### config.mk
export PLATFORM = asap7
export DESIGN_NAME = decode_stage
export DESIGN_NICKNAME = d
export VERILOG_FILES = /design/src/rtl/decode_stage.sv
export SDC_FILE = /design/constraint.sdc
export NUM_CORES = 1
export LEC_CHECK = 0
export BUFFER_PORTS_ARGS = -buffer_cell BUFx3_ASAP7_75t_R
export CELL_PAD_IN_SITES_DETAIL_PLACEMENT = 0
export CELL_PAD_IN_SITES_GLOBAL_PLACEMENT = 1
export CORE_MARGIN = 1
export CORE_UTILIZATION = 45
export CORNER = BC
export DETAILED_ROUTE_END_ITERATION = 12
export PLACE_DENSITY_LB_ADDON = 0.1
export SLEW_MARGIN = 20
export SYNTH_ARGS = -nofsm -noshare
export SYNTH_HDL_FRONTEND = slang
export SYNTH_SLANG_ARGS = --single-unit
### constraint.sdc
# times in ps, capacitances in fF
create_clock -name clk -period 310 [get_ports clk]
set_input_delay 0 -clock clk [delete_from_list [all_inputs] [get_ports clk]]
set_output_delay 0 -clock clk [all_outputs]
set_load 10 [all_outputs]
### src/rtl/decode_stage.sv
// rtl/decode_stage.sv - registered RV32I-subset decode stage with one-entry skid buffer
module decode_stage #(
    parameter int XLEN      = 32,
    parameter int PC_W      = 32,
    parameter int ILL_CNT_W = 8
) (
    input  logic                 clk,
    input  logic                 rst_n,
    input  logic                 in_valid,
    output logic                 in_ready,
    input  logic [31:0]          in_insn,
    input  logic [PC_W-1:0]      in_pc,
    input  logic                 flush,
    output logic                 out_valid,
    input  logic                 out_ready,
    output logic [PC_W-1:0]      out_pc,
    output logic [4:0]           rs1,
    output logic [4:0]           rs2,
    output logic [4:0]           rd,
    output logic [XLEN-1:0]      imm,
    output logic                 reg_we,
    output logic                 mem_we,
    output logic                 mem_re,
    output logic                 alu_src_imm,
    output logic [2:0]           alu_ctr,
    output logic [2:0]           branch_ctr,
    output logic                 illegal,
    output logic [ILL_CNT_W-1:0] illegal_count
);

    localparam logic [2:0] ALU_AND = 3'd0, ALU_OR = 3'd1, ALU_ADD = 3'd2, ALU_SUB = 3'd3, ALU_SLT = 3'd4;
    localparam logic [2:0] BR_NONE = 3'd0, BR_BEQ = 3'd1, BR_BNE = 3'd2, BR_BLT = 3'd3, BR_JAL = 3'd4;

    typedef struct packed {
        logic [PC_W-1:0] pc;
        logic [4:0]      rs1;
        logic [4:0]      rs2;
        logic [4:0]      rd;
        logic [XLEN-1:0] imm;
        logic            reg_we;
        logic            mem_we;
        logic            mem_re;
        logic            alu_src_imm;
        logic [2:0]      alu_ctr;
        logic [2:0]      branch_ctr;
        logic            illegal;
    } beat_t;

    logic [6:0] opcode;
    logic [2:0] funct3;
    logic [6:0] funct7;
    logic signed [11:0] i_imm;
    logic signed [11:0] s_imm;
    logic signed [12:0] b_imm;
    logic signed [20:0] j_imm;

    assign opcode = in_insn[6:0];
    assign funct3 = in_insn[14:12];
    assign funct7 = in_insn[31:25];
    assign i_imm  = in_insn[31:20];
    assign s_imm  = {in_insn[31:25], in_insn[11:7]};
    assign b_imm  = {in_insn[31], in_insn[7], in_insn[30:25], in_insn[11:8], 1'b0};
    assign j_imm  = {in_insn[31], in_insn[19:12], in_insn[20], in_insn[30:21], 1'b0};

    beat_t dec;

    // Register fields pass through even for illegal words; only controls and imm are zeroed.
    always_comb begin
        dec         = '0;
        dec.pc      = in_pc;
        dec.rs1     = in_insn[19:15];
        dec.rs2     = in_insn[24:20];
        dec.rd      = in_insn[11:7];
        case (opcode)
            7'b0000011: begin
                if (funct3 == 3'b010) begin
                    dec.reg_we = 1'b1; dec.mem_re = 1'b1; dec.alu_src_imm = 1'b1;
                    dec.alu_ctr = ALU_ADD; dec.imm = XLEN'(i_imm);
                end else dec.illegal = 1'b1;
            end
            7'b0100011: begin
                if (funct3 == 3'b010) begin
                    dec.mem_we = 1'b1; dec.alu_src_imm = 1'b1;
                    dec.alu_ctr = ALU_ADD; dec.imm = XLEN'(s_imm);
                end else dec.illegal = 1'b1;
            end
            7'b0110011: begin
                dec.reg_we = 1'b1;
                case ({funct7, funct3})
                    10'b0000000_111: dec.alu_ctr = ALU_AND;
                    10'b0000000_110: dec.alu_ctr = ALU_OR;
                    10'b0000000_000: dec.alu_ctr = ALU_ADD;
                    10'b0100000_000: dec.alu_ctr = ALU_SUB;
                    10'b0000000_010: dec.alu_ctr = ALU_SLT;
                    default: begin dec.reg_we = 1'b0; dec.illegal = 1'b1; end
                endcase
            end
            7'b0010011: begin
                if (funct3 == 3'b000) begin
                    dec.reg_we = 1'b1; dec.alu_src_imm = 1'b1;
                    dec.alu_ctr = ALU_ADD; dec.imm = XLEN'(i_imm);
                end else dec.illegal = 1'b1;
            end
            7'b1100011: begin
                dec.alu_ctr = ALU_SUB;
                dec.imm     = XLEN'(b_imm);
                case (funct3)
                    3'b000:  dec.branch_ctr = BR_BEQ;
                    3'b001:  dec.branch_ctr = BR_BNE;
                    3'b100:  dec.branch_ctr = BR_BLT;
                    default: begin dec.alu_ctr = ALU_AND; dec.imm = '0; dec.illegal = 1'b1; end
                endcase
            end
            7'b1101111: begin
                dec.reg_we = 1'b1; dec.branch_ctr = BR_JAL; dec.imm = XLEN'(j_imm);
            end
            default: dec.illegal = 1'b1;
        endcase
    end

    beat_t out_q, skid_q;
    logic  out_valid_q, skid_valid_q;
    logic  accept, drain;

    assign in_ready = !skid_valid_q && !flush;
    assign accept   = in_valid && in_ready;
    assign drain    = out_valid_q && out_ready && !flush;

    always_ff @(posedge clk or negedge rst_n) begin
        if (!rst_n) begin
            out_q        <= '0;
            skid_q       <= '0;
            out_valid_q  <= 1'b0;
            skid_valid_q <= 1'b0;
        end else if (flush) begin
            out_valid_q  <= 1'b0;
            skid_valid_q <= 1'b0;
        end else if (drain) begin
            if (skid_valid_q) begin
                out_q        <= skid_q;
                skid_valid_q <= 1'b0;
            end else if (accept) begin
                out_q <= dec;
            end else begin
                out_valid_q <= 1'b0;
            end
        end else if (accept) begin
            if (!out_valid_q) begin
                out_q       <= dec;
                out_valid_q <= 1'b1;
            end else begin
                skid_q       <= dec;
                skid_valid_q <= 1'b1;
            end
        end
    end

    always_ff @(posedge clk or negedge rst_n) begin
        if (!rst_n) illegal_count <= '0;
        else if (drain && out_q.illegal && (illegal_count != '1)) illegal_count <= illegal_count + 1'b1;
    end

    assign out_valid   = out_valid_q;
    assign out_pc      = out_q.pc;
    assign rs1         = out_q.rs1;
    assign rs2         = out_q.rs2;
    assign rd          = out_q.rd;
    assign imm         = out_q.imm;
    assign reg_we      = out_q.reg_we;
    assign mem_we      = out_q.mem_we;
    assign mem_re      = out_q.mem_re;
    assign alu_src_imm = out_q.alu_src_imm;
    assign alu_ctr     = out_q.alu_ctr;
    assign branch_ctr  = out_q.branch_ctr;
    assign illegal     = out_q.illegal;

endmodule
* Word-level counts from Yosys, hierarchy flattened *
Index checks and enable logic that the tools add are counted.

cells by class
  $add $sub $neg = 1
  bitwise logic cells = 2
  eq/ne operators = 17
  reductions and logical operators = 21
  muxes and demuxes = 38

operators with widths
  kind                   number
  $mux W90               5
  $pmux W32 S5           1
  $mux W33               2
  $mux W32               2
  $eq A10 B3 Y1 const B  2
  $mux W1                17
  $pmux W3 S5            1
  $eq A7 B6 Y1 const B   2
  $eq A7 B7 Y1 const B   2
  $pmux W3 S4            1
  $eq A10 B2 Y1 const B  1
  $eq A10 B9 Y1 const B  1
  $logic_not A10 Y1      1
  $add A8 B1 Y8 const B  1
  $mux W4                2
  $ne A8 B8 Y1 const B   1
  $reduce_and A4 Y1      2
  $eq A7 B2 Y1 const B   1
  $eq A7 B5 Y1 const B   1
  $logic_and A1 B1 Y1    6
  $ne A3 B3 Y1 const B   2
  $pmux W2 S3            1
  $pmux W3 S2            1
  $reduce_bool A3 Y1     2
  other kinds (18)       21

storage, ports and cells
  output and inout bits = 100
  input port bits = 69
  bits in registers = 190

* Depth between registers and ports, before layout *
Gate-level depths: netlist of run 1.

  depth after elaboration = 7
  mapped depth = 8
  depth with buffers taken out = 5

* Least setup slack after synthesis of run 1 *
No wires, ideal clock.

  path type = reg-to-reg
  start point = register out_valid_q, in the netlist out_valid
  end point = register out_q, in the netlist imm[12]
  setup slack = 113.3 ps
  buffers on the path = 2
  required time = 294.9 ps
  clock period less this slack = 196.7 ps
  stages on the path, launching flop included = 8
  arrival time = 181.7 ps
  cell sequence = DFFASRHQNx1 > BUFx6f > INVx3 > NAND2x2 > AOI221x1 > OA211x2 > BUFx3 > AOI21x1

on the way
  cells in the longest elaborated chain, start to end = 4

RTL lines
  what                                                                 line  text
  start: declaration                                                   122   logic out_valid_q, skid_valid_q;
  start signal: assignment                                             133   out_valid_q <= 1'b0;
  start signal: assignment                                             136   out_valid_q <= 1'b0;
  start signal: assignment                                             145   out_valid_q <= 1'b0;
  $logic_and A1 B1 Y1 (2 in series)                                    127   assign drain = out_valid_q && out_ready && !flush;
  $ne A2 B1 Y1 (no source line) or $reduce_bool A2 Y1 (tied branches)  --
  $reduce_and A4 Y1 (no source line)                                   --
  end signal: assignment                                               140   out_q <= skid_q;
  end: declaration                                                     121   beat_t out_q, skid_q;

Several ways; a longest one is shown, not always the timed one.
A chain may end at the register's enable or synchronous reset.

* Final worst setup path of run 1 *
  start point = register skid_valid_q
  end point = register out_q, in the netlist rs1[3]

on the way
  cells in the longest elaborated chain, start to end = 5

RTL lines
  what                                 line  text
  start: declaration                   122
  start signal: assignment             134   skid_valid_q <= 1'b0;
  start signal: assignment             137   skid_valid_q <= 1'b0;
  start signal: assignment             141   skid_valid_q <= 1'b0;
  $logic_not A1 Y1                     125   assign in_ready = !skid_valid_q && !flush;
  $logic_and A1 B1 Y1                  125
  $logic_and A1 B1 Y1                  126   assign accept = in_valid && in_ready;
  $reduce_bool A2 Y1 (no source line)  --
  $reduce_and A4 Y1 (no source line)   --

Several ways; a longest one is shown, not always the timed one.

==> run summary, run 1 <==
run status - complete, but fails checks
violated checks - negative hold slack
Gates resized, CTS repair - 0
combined flip-flop and latch cell area - 63.7 um2
vias in the first global route - 9299
number of nets in the layout - 1524
area occupied by multi-input gates - 51.0 um2
M4 wirelength from detailed routing - 287 um
Critical Path Start Type - flip-flop
share of Yosys cell area claimed by the top area cell type - 51.0%
Layout Skew - 4.11 ps
Post-CTS Repair Setup Buffers - 0
ordered cell list for the critical path - OR4x2 -> BUFx6f -> OA211x2 -> AOI21x1
slowest CP cell - DFFASRHQNx1
post-synth design cell area - 125 um2
buffers and inverters on the worst path - 1
largest net degree at the start of global routing - 57
fraction of the yosys area taken by sequential cells - 51.0%
number of design rule violations left after detail routing - 0
core footprint - 274 um2
starting density of the core - 45.6%
M3 layer wire length in the routed design - 1.44 mm
Detail Placement HPWL - 1.85 mm
Remaining Overflow, GRT - 0
Vert. Die Dim - 18.7 um
clock-pin slew of the registers on the worst-case setup and hold paths - 15 ps
largest cells by area after synthesis - DFFASRHQNx1, AOI21x1, OA211x2, AO21x1, NAND2x1
Max Cap Viol - 0
synthesized-area fraction occupied by ao, oa, aoi and oai cells - 24.8%
leakage power of the design - 89.9 nW
switching power of the nets - 1.19 mW
Horiz. Die Dim - 18.7 um
count of input and output buffers - 168
final standard cell area without fillers - 175 um2
number of antenna repair diodes - 0
total die area - 348 um2
endpoint kind of the worst setup timing path - flip-flop
final number of max-transition violations - 0
Antenna Violating Nets Remaining - 0
final RePlAce weighted congestion - 0.536
detail-routed net length per standard cell - 1.84 um
family of cells with the greatest summed delay on the critical path - flip-flops
final wirelength - 2.93 mm
detailed-router iteration count before antenna repair - 4
data required time of the worst path - 357 ps
overall fraction of global-route tracks in use - 10.1%
Post-Place Worst Slack - 75.5 ps
CTS Buffer Depth - 2
via total after detailed routing - 10300
Sw Ratio - 38.2%
RSZ-0062 raised after global routing - false
ratio of total power to cell area - 17700 nW/um2
filler cell count in the final layout - 1512
fraction of final layout cells with drive strength greater than 1 - 44.8%
worst slew pin tran - 147 ps
share of synthesized cell area in full adder, half adder and majority cells - 0%
CTS H-tree lvls - 4
setup-violating endpoint count in the final report - 0
Internal Pwr Total - 1.92 mW
FF+latch count, synth - 168
most frequent cells in the layout - BUFx2, BUFx3, DFFASRHQNx1, TIEHIx1, INVx1
Slew Limit Headroom - 54.1%
post-detailed-route via-to-cell ratio - 6.47
logic gate share of total power - 39.0%
critical-path maximum fanout - 56
gate count after technology mapping - 835
worst hold margin - -0.347 ps
number of cell rows - 61
Clock power frac - 23.8%
number of buffers inserted by hold repair at cts - 255
final hold violation count - 2
time the final worst path needs with I/O delays and setup - 261 ps
post-synthesis share of cell area spent on xor and xnor gates - 1.03%
clock tree from TritonCTS - done
detailed router's first-iteration violation count - 169
insertion delay to the later sink of the worst-skew pair - 63 ps
highest cell delay on the worst timing path - 64 ps
Cell Area, Placed - 147 um2
Clock Tree Root - BUFx4
minimum setup slack in the final design - 48.5 ps
area growth from synthesis to final layout - 40.3%
global-route wire length before repair - 4.59 mm
worst IR drop on VDD - 10600 uV
Worst EP arrival - 309 ps
Synth cell types - 35
number of top-level design ports - 169
class of the most critical hold timing path - in -> reg
most common library cell in the layout ignoring fill and taps - BUFx2
share of synthesized cell area in and, or, nand and nor gates - 14.9%
post-synthesis average cell area - 0.150 um2
cts bufs inserted - 17
number of clock sinks - 168
most area-hungry cell type in the Yosys netlist - DFFASRHQNx1
Max Clk Rate - 3820 MHz
combinational family with the most area after synthesis - compound AO/OA/AOI/OAI gates
Crit Path Category - reg -> reg
M2 layer wirelength in the final routing - 1.10 mm
sum of negative setup slack - 0 ps
total of warnings raised by yosys - 1
Sequential Power Share - 37.2%
part of the cycle the worst path needs - 84.4%
-- path summary, 6_finish.rpt --
| path | startpoint | endpoint | slack, ps | cells after the start |
|---|---|---|---|---|
| worst max-delay path | skid_valid_q$_DFFE_PN0P_ | rs1[3]$_DFFE_PN0P_ | 49 | 4 |
| worst min-delay path | in_insn[3] | skid_q[10]$_DFFE_PN0P_ | -0.3 | 6 |
| worst max register to register | skid_valid_q$_DFFE_PN0P_ | rs1[3]$_DFFE_PN0P_ | 49 | 4 |
| worst min register to register | skid_q[4]$_DFFE_PN0P_ | skid_q[4]$_DFFE_PN0P_ | 38 | 1 |
| max in group asynchronous | rst_n | imm[30]$_DFFE_PN0P_ | 204 | 7 |
| min in group asynchronous | rst_n | rd[0]$_DFFE_PN0P_ | 11 | 7 |
-- kinds of logic after synthesis --
| group | Yosys count |
|---|---|
| AO/OA/AOI/OAI | 278 |
| XOR/XNOR | 8 |
| buffers and inverters | 175 |
| flip-flops | 168 |
| other | 1 |
| AND/OR/NAND/NOR | 205 |
-- worst register-to-register path: stages, from the launching register on --
cell and delay, ps:
DFFASRHQNx1 64, OR4x2 63, BUFx6f 34, OA211x2 75, AOI21x1 10
-- cells in the mapped netlist --
| cell | number |
|---|---|
| DFFASRHQNx1 | 168 |
| INVx1 | 102 |
| AOI21x1 | 85 |
| AO21x1 | 69 |
| NAND2x1 | 69 |
| OA211x2 | 66 |
| NOR2x1 | 63 |
| BUFx2 | 50 |
| AND2x2 | 17 |
| BUFx3 | 17 |
| OA21x2 | 17 |
| AO22x1 | 15 |
| AOI22x1 | 12 |
| AND3x1 | 11 |
| OR4x1 | 11 |
| OR3x1 | 10 |
| AND4x1 | 7 |
| OR5x1 | 7 |
| XNOR2x2 | 6 |
| AND5x1 | 4 |
| BUFx6f | 4 |
| OAI21x1 | 4 |
| OR2x2 | 4 |
| AO32x1 | 3 |
| OA22x2 | 3 |
| XOR2x2 | 2 |
| AO221x1 | 1 |
| AOI211x1 | 1 |
| AOI221x1 | 1 |
| INVx2 | 1 |
| INVx3 | 1 |
| NAND2x2 | 1 |
| NAND3x1 | 1 |
| OAI22x1 | 1 |
| TIEHIx1 | 1 |
-- state kept, by name, summed over array words and instances (netlist names), 3 cells and up --
name,cells
skid_q,79
out_pc,32
imm,21
illegal_count,8
rd,5
rs1,5
rs2,5
alu_ctr,3
branch_ctr,3
-- stage by stage --
step / util, % / power, mW / hold WS [ps] / instances
2_1_floorplan: - / 1.97 / -16.9 / 1002
3_3_place_gp: 53.6 / 2.23 / 11.7 / 1238
3_5_place_dp: 53.6 / 2.23 / 11.8 / 1238
4_1_cts: 62.3 / 3.11 / -36.9 / 1525
5_1_grt: 64.0 / 3.20 / 0.498 / 1590
6_report: 64.0 / 3.11 / -0.347 / 1590
-- final cells by class --
cell class / instances / area share [%]
Multi-Input combinational cell: 491 / 29.1
Sequential cell: 168 / 36.3
Clock inverter: 11 / 0.582
Timing Repair Buffer: 505 / 22.8
Tie cell: 168 / 4.19
Inverter: 104 / 2.62
Clock buffer: 21 / 2.42
Tap cell: 122 / 2.03
-- power groups by stage --
stage	sequential [mW]	combinational, mW	clock, mW
3_3_place_gp	1.17	1.05	0
3_5_place_dp	1.17	1.06	0
2_1_floorplan	1.15	0.813	0
4_1_cts	1.16	1.20	0.752
5_1_grt	1.17	1.26	0.773
6_report	1.16	1.21	0.742
-- per-layer routing --
layer / track usage, % / part of all wire (%) / vias to the layer above
M7: 0 / 0 / -
M6: 0 / 0 / 0
M5: 2.75 / 3.6 / 0
M4: 2.94 / 9.8 / 121
M3: 20.2 / 49 / 635
M2: 23.9 / 37 / 5637
M1: - / - / 3889
Note: power is estimated with default switching activity, not from simulation.
==> run 2: changes to the inputs <==
CORE_UTILIZATION = 42   (was 45)
clock period = 230 ps   (was 310 ps; I/O delays follow)
==> run 2 against run 1 <==
Effect of this change:
- the run now ends clean
- critical path type unchanged
- wire length is 5.3% higher
- cell count rose by 1.1%
- design area rose by 1.3%
- via count is essentially flat
- critical endpoint is now rd[2]$_DFFE_PN0P_
- global-route usage down 0.090 points
- largest power group unchanged
- utilization decreased by 3.2 points
==> run summary, run 2 (synthesis gave the netlist of run 1 again) <==
run status - finished clean
most frequent cells in the layout - BUFx2, BUFx3, DFFASRHQNx1, TIEHIx1, INVx1
number of design rule violations left after detail routing - 0
M3 capacity usage during global routing - 21.0%
GR Layer Usage M4 - 2.19%
global-route wire length before repair - 4.77 mm
minimum setup slack in the final design - 2.75 ps
ratio of total power to cell area - 23500 nW/um2
post-layout util - 60.8%
number of flip-flops in the largest register - 79
number of cell rows - 63
overall fraction of global-route tracks in use - 10.0%
Clock Tree Root - BUFx4
leakage power of the design - 93.1 nW
ordered cell list for the critical path - BUFx3 -> OR4x2 -> BUFx6f -> BUFx4f -> OA211x2 -> AOI21x1
clock tree from TritonCTS - done
part of the cycle the worst path needs - 98.8%
detail-routed net length per standard cell - 1.92 um
critical-path maximum fanout - 23
Crit Path Category - reg -> reg
most used routing layer - M2
Cell Area, Placed - 149 um2
core footprint - 292 um2
fraction of final layout cells with drive strength greater than 1 - 45.4%
Max Clk Rate - 4400 MHz
register with the most flip-flops - skid_q
number of clock sinks - 168
Horiz. Die Dim - 19.3 um
Remaining Overflow, GRT - 0
endpoint kind of the worst setup timing path - flip-flop
post-detailed-route via-to-cell ratio - 6.40
highest cell delay on the worst timing path - 62 ps
starting density of the core - 42.8%
via total after detailed routing - 10300
CTS H-tree lvls - 4
detailed-router iteration count before antenna repair - 4
Max Cap Viol - 0
Vert. Die Dim - 19.3 um
worst r2r path cells - 6
detailed router's first-iteration violation count - 189
final standard cell area without fillers - 178 um2
Detail Placement HPWL - 1.97 mm
worst hold margin - 1.59 ps
number of nets in the layout - 1537
buffers and inverters on the worst path - 3
number of cells on the worst hold path - 6
Post-Place Worst Slack - 20.4 ps
Layout Skew - 4.58 ps
Critical Path Start Type - flip-flop
number of gates on the worst path with buffers counted - 6
final RePlAce weighted congestion - 0.531
final number of max-transition violations - 0
filler cell count in the final layout - 1633
M2 routing resource usage after global routing - 23.1%
final hold violation count - 0
family of cells with the greatest summed delay on the critical path - buffers and inverters
most common library cell in the layout ignoring fill and taps - BUFx2
CTS Buffer Depth - 2
total die area - 371 um2
power consumption - 4.18 mW
data required time of the worst path - 276 ps
worst IR drop on VDD - 11400 uV
RSZ-0062 raised after global routing - true
clock-pin slew of the registers on the worst-case setup and hold paths - 15 ps
count of input and output buffers - 168
Worst EP arrival - 273 ps
worst slew pin tran - 125 ps
class of the most critical hold timing path - in -> reg
Slew Limit Headroom - 60.9%
slowest CP cell - DFFASRHQNx1
setup-violating endpoint count in the final report - 0
insertion delay to the later sink of the worst-skew pair - 63 ps
cts bufs inserted - 17
largest net degree at the start of global routing - 67
time the final worst path needs with I/O delays and setup - 227 ps
area growth from synthesis to final layout - 42.1%
vias in the first global route - 9464
final wirelength - 3.09 mm
Antenna Violating Nets Remaining - 0
number of top-level design ports - 169
number of antenna repair diodes - 0
==> run 2: worst paths after layout <==
| kind | startpoint | to | slack, ps |
|---|---|---|---|
| max reg2reg | out_valid$_DFFE_PN0P_ | rd[2]$_DFFE_PN0P_ | 3 |
| max in group asynchronous | rst_n | skid_q[61]$_DFFE_PN0P_ | 191 |
| min | in_insn[14] | skid_q[4]$_DFFE_PN0P_ | 2 |
| max | out_valid$_DFFE_PN0P_ | rd[2]$_DFFE_PN0P_ | 3 |
| min reg2reg | skid_q[25]$_DFFE_PN0P_ | skid_q[25]$_DFFE_PN0P_ | 38 |
| min in group asynchronous | rst_n | skid_q[14]$_DFFE_PN0P_ | 3 |
==> run 2: power breakdown <==
| group | internal [mW] | total [mW] | switching [mW] | leakage [nW] |
|---|---|---|---|---|
| Combinational | 0.694 | 1.64 | 0.950 | 68.6 |
| Clock | 0.532 | 0.969 | 0.438 | 4.57 |
| Sequential | 1.35 | 1.56 | 0.211 | 19.9 |
==> run 2: area by class of cell <==
type	instances	area [um2]	area share [%]
Inverter	104	4.59	2.59
Clock inverter	9	0.787	0.443
Clock buffer	23	4.27	2.40
Tap cell	126	3.67	2.07
Multi-Input combinational cell	491	51.1	28.7
Tie cell	168	7.35	4.14
Sequential cell	168	63.7	35.9
Timing Repair Buffer	518	42.2	23.8
==> run 2: layer usage <==
metal / routed length [um] / up-vias
M1: - / 3915
M2: 1170 / 5713
M3: 1570 / 539
M4: 231 / 123
M5: 110 / 0
M6: 0 / 0
M7: 0 / -
==> run 2: timing repair <==
item	in CTS	in global routing
hold endpoints to repair	270	64
hold buffers	259	61
resized for setup	0	3
setup endpoints to repair	0	16
setup buffers	0	1
==> run 2: per-stage QoR <==
stage          setup TNS (ps)  cells
2_1_floorplan               0   1002
3_3_place_gp                0   1254
3_5_place_dp                0   1254
4_1_cts                     0   1545
5_1_grt                 -10.5   1607
6_report                    0   1607
==> run 2: worst min-delay path, delay by kind of cell <==
kind | cells | cell delay (ps)
compound gates | 3 | 37
buf+inv | 2 | 26
simple gates | 1 | 12
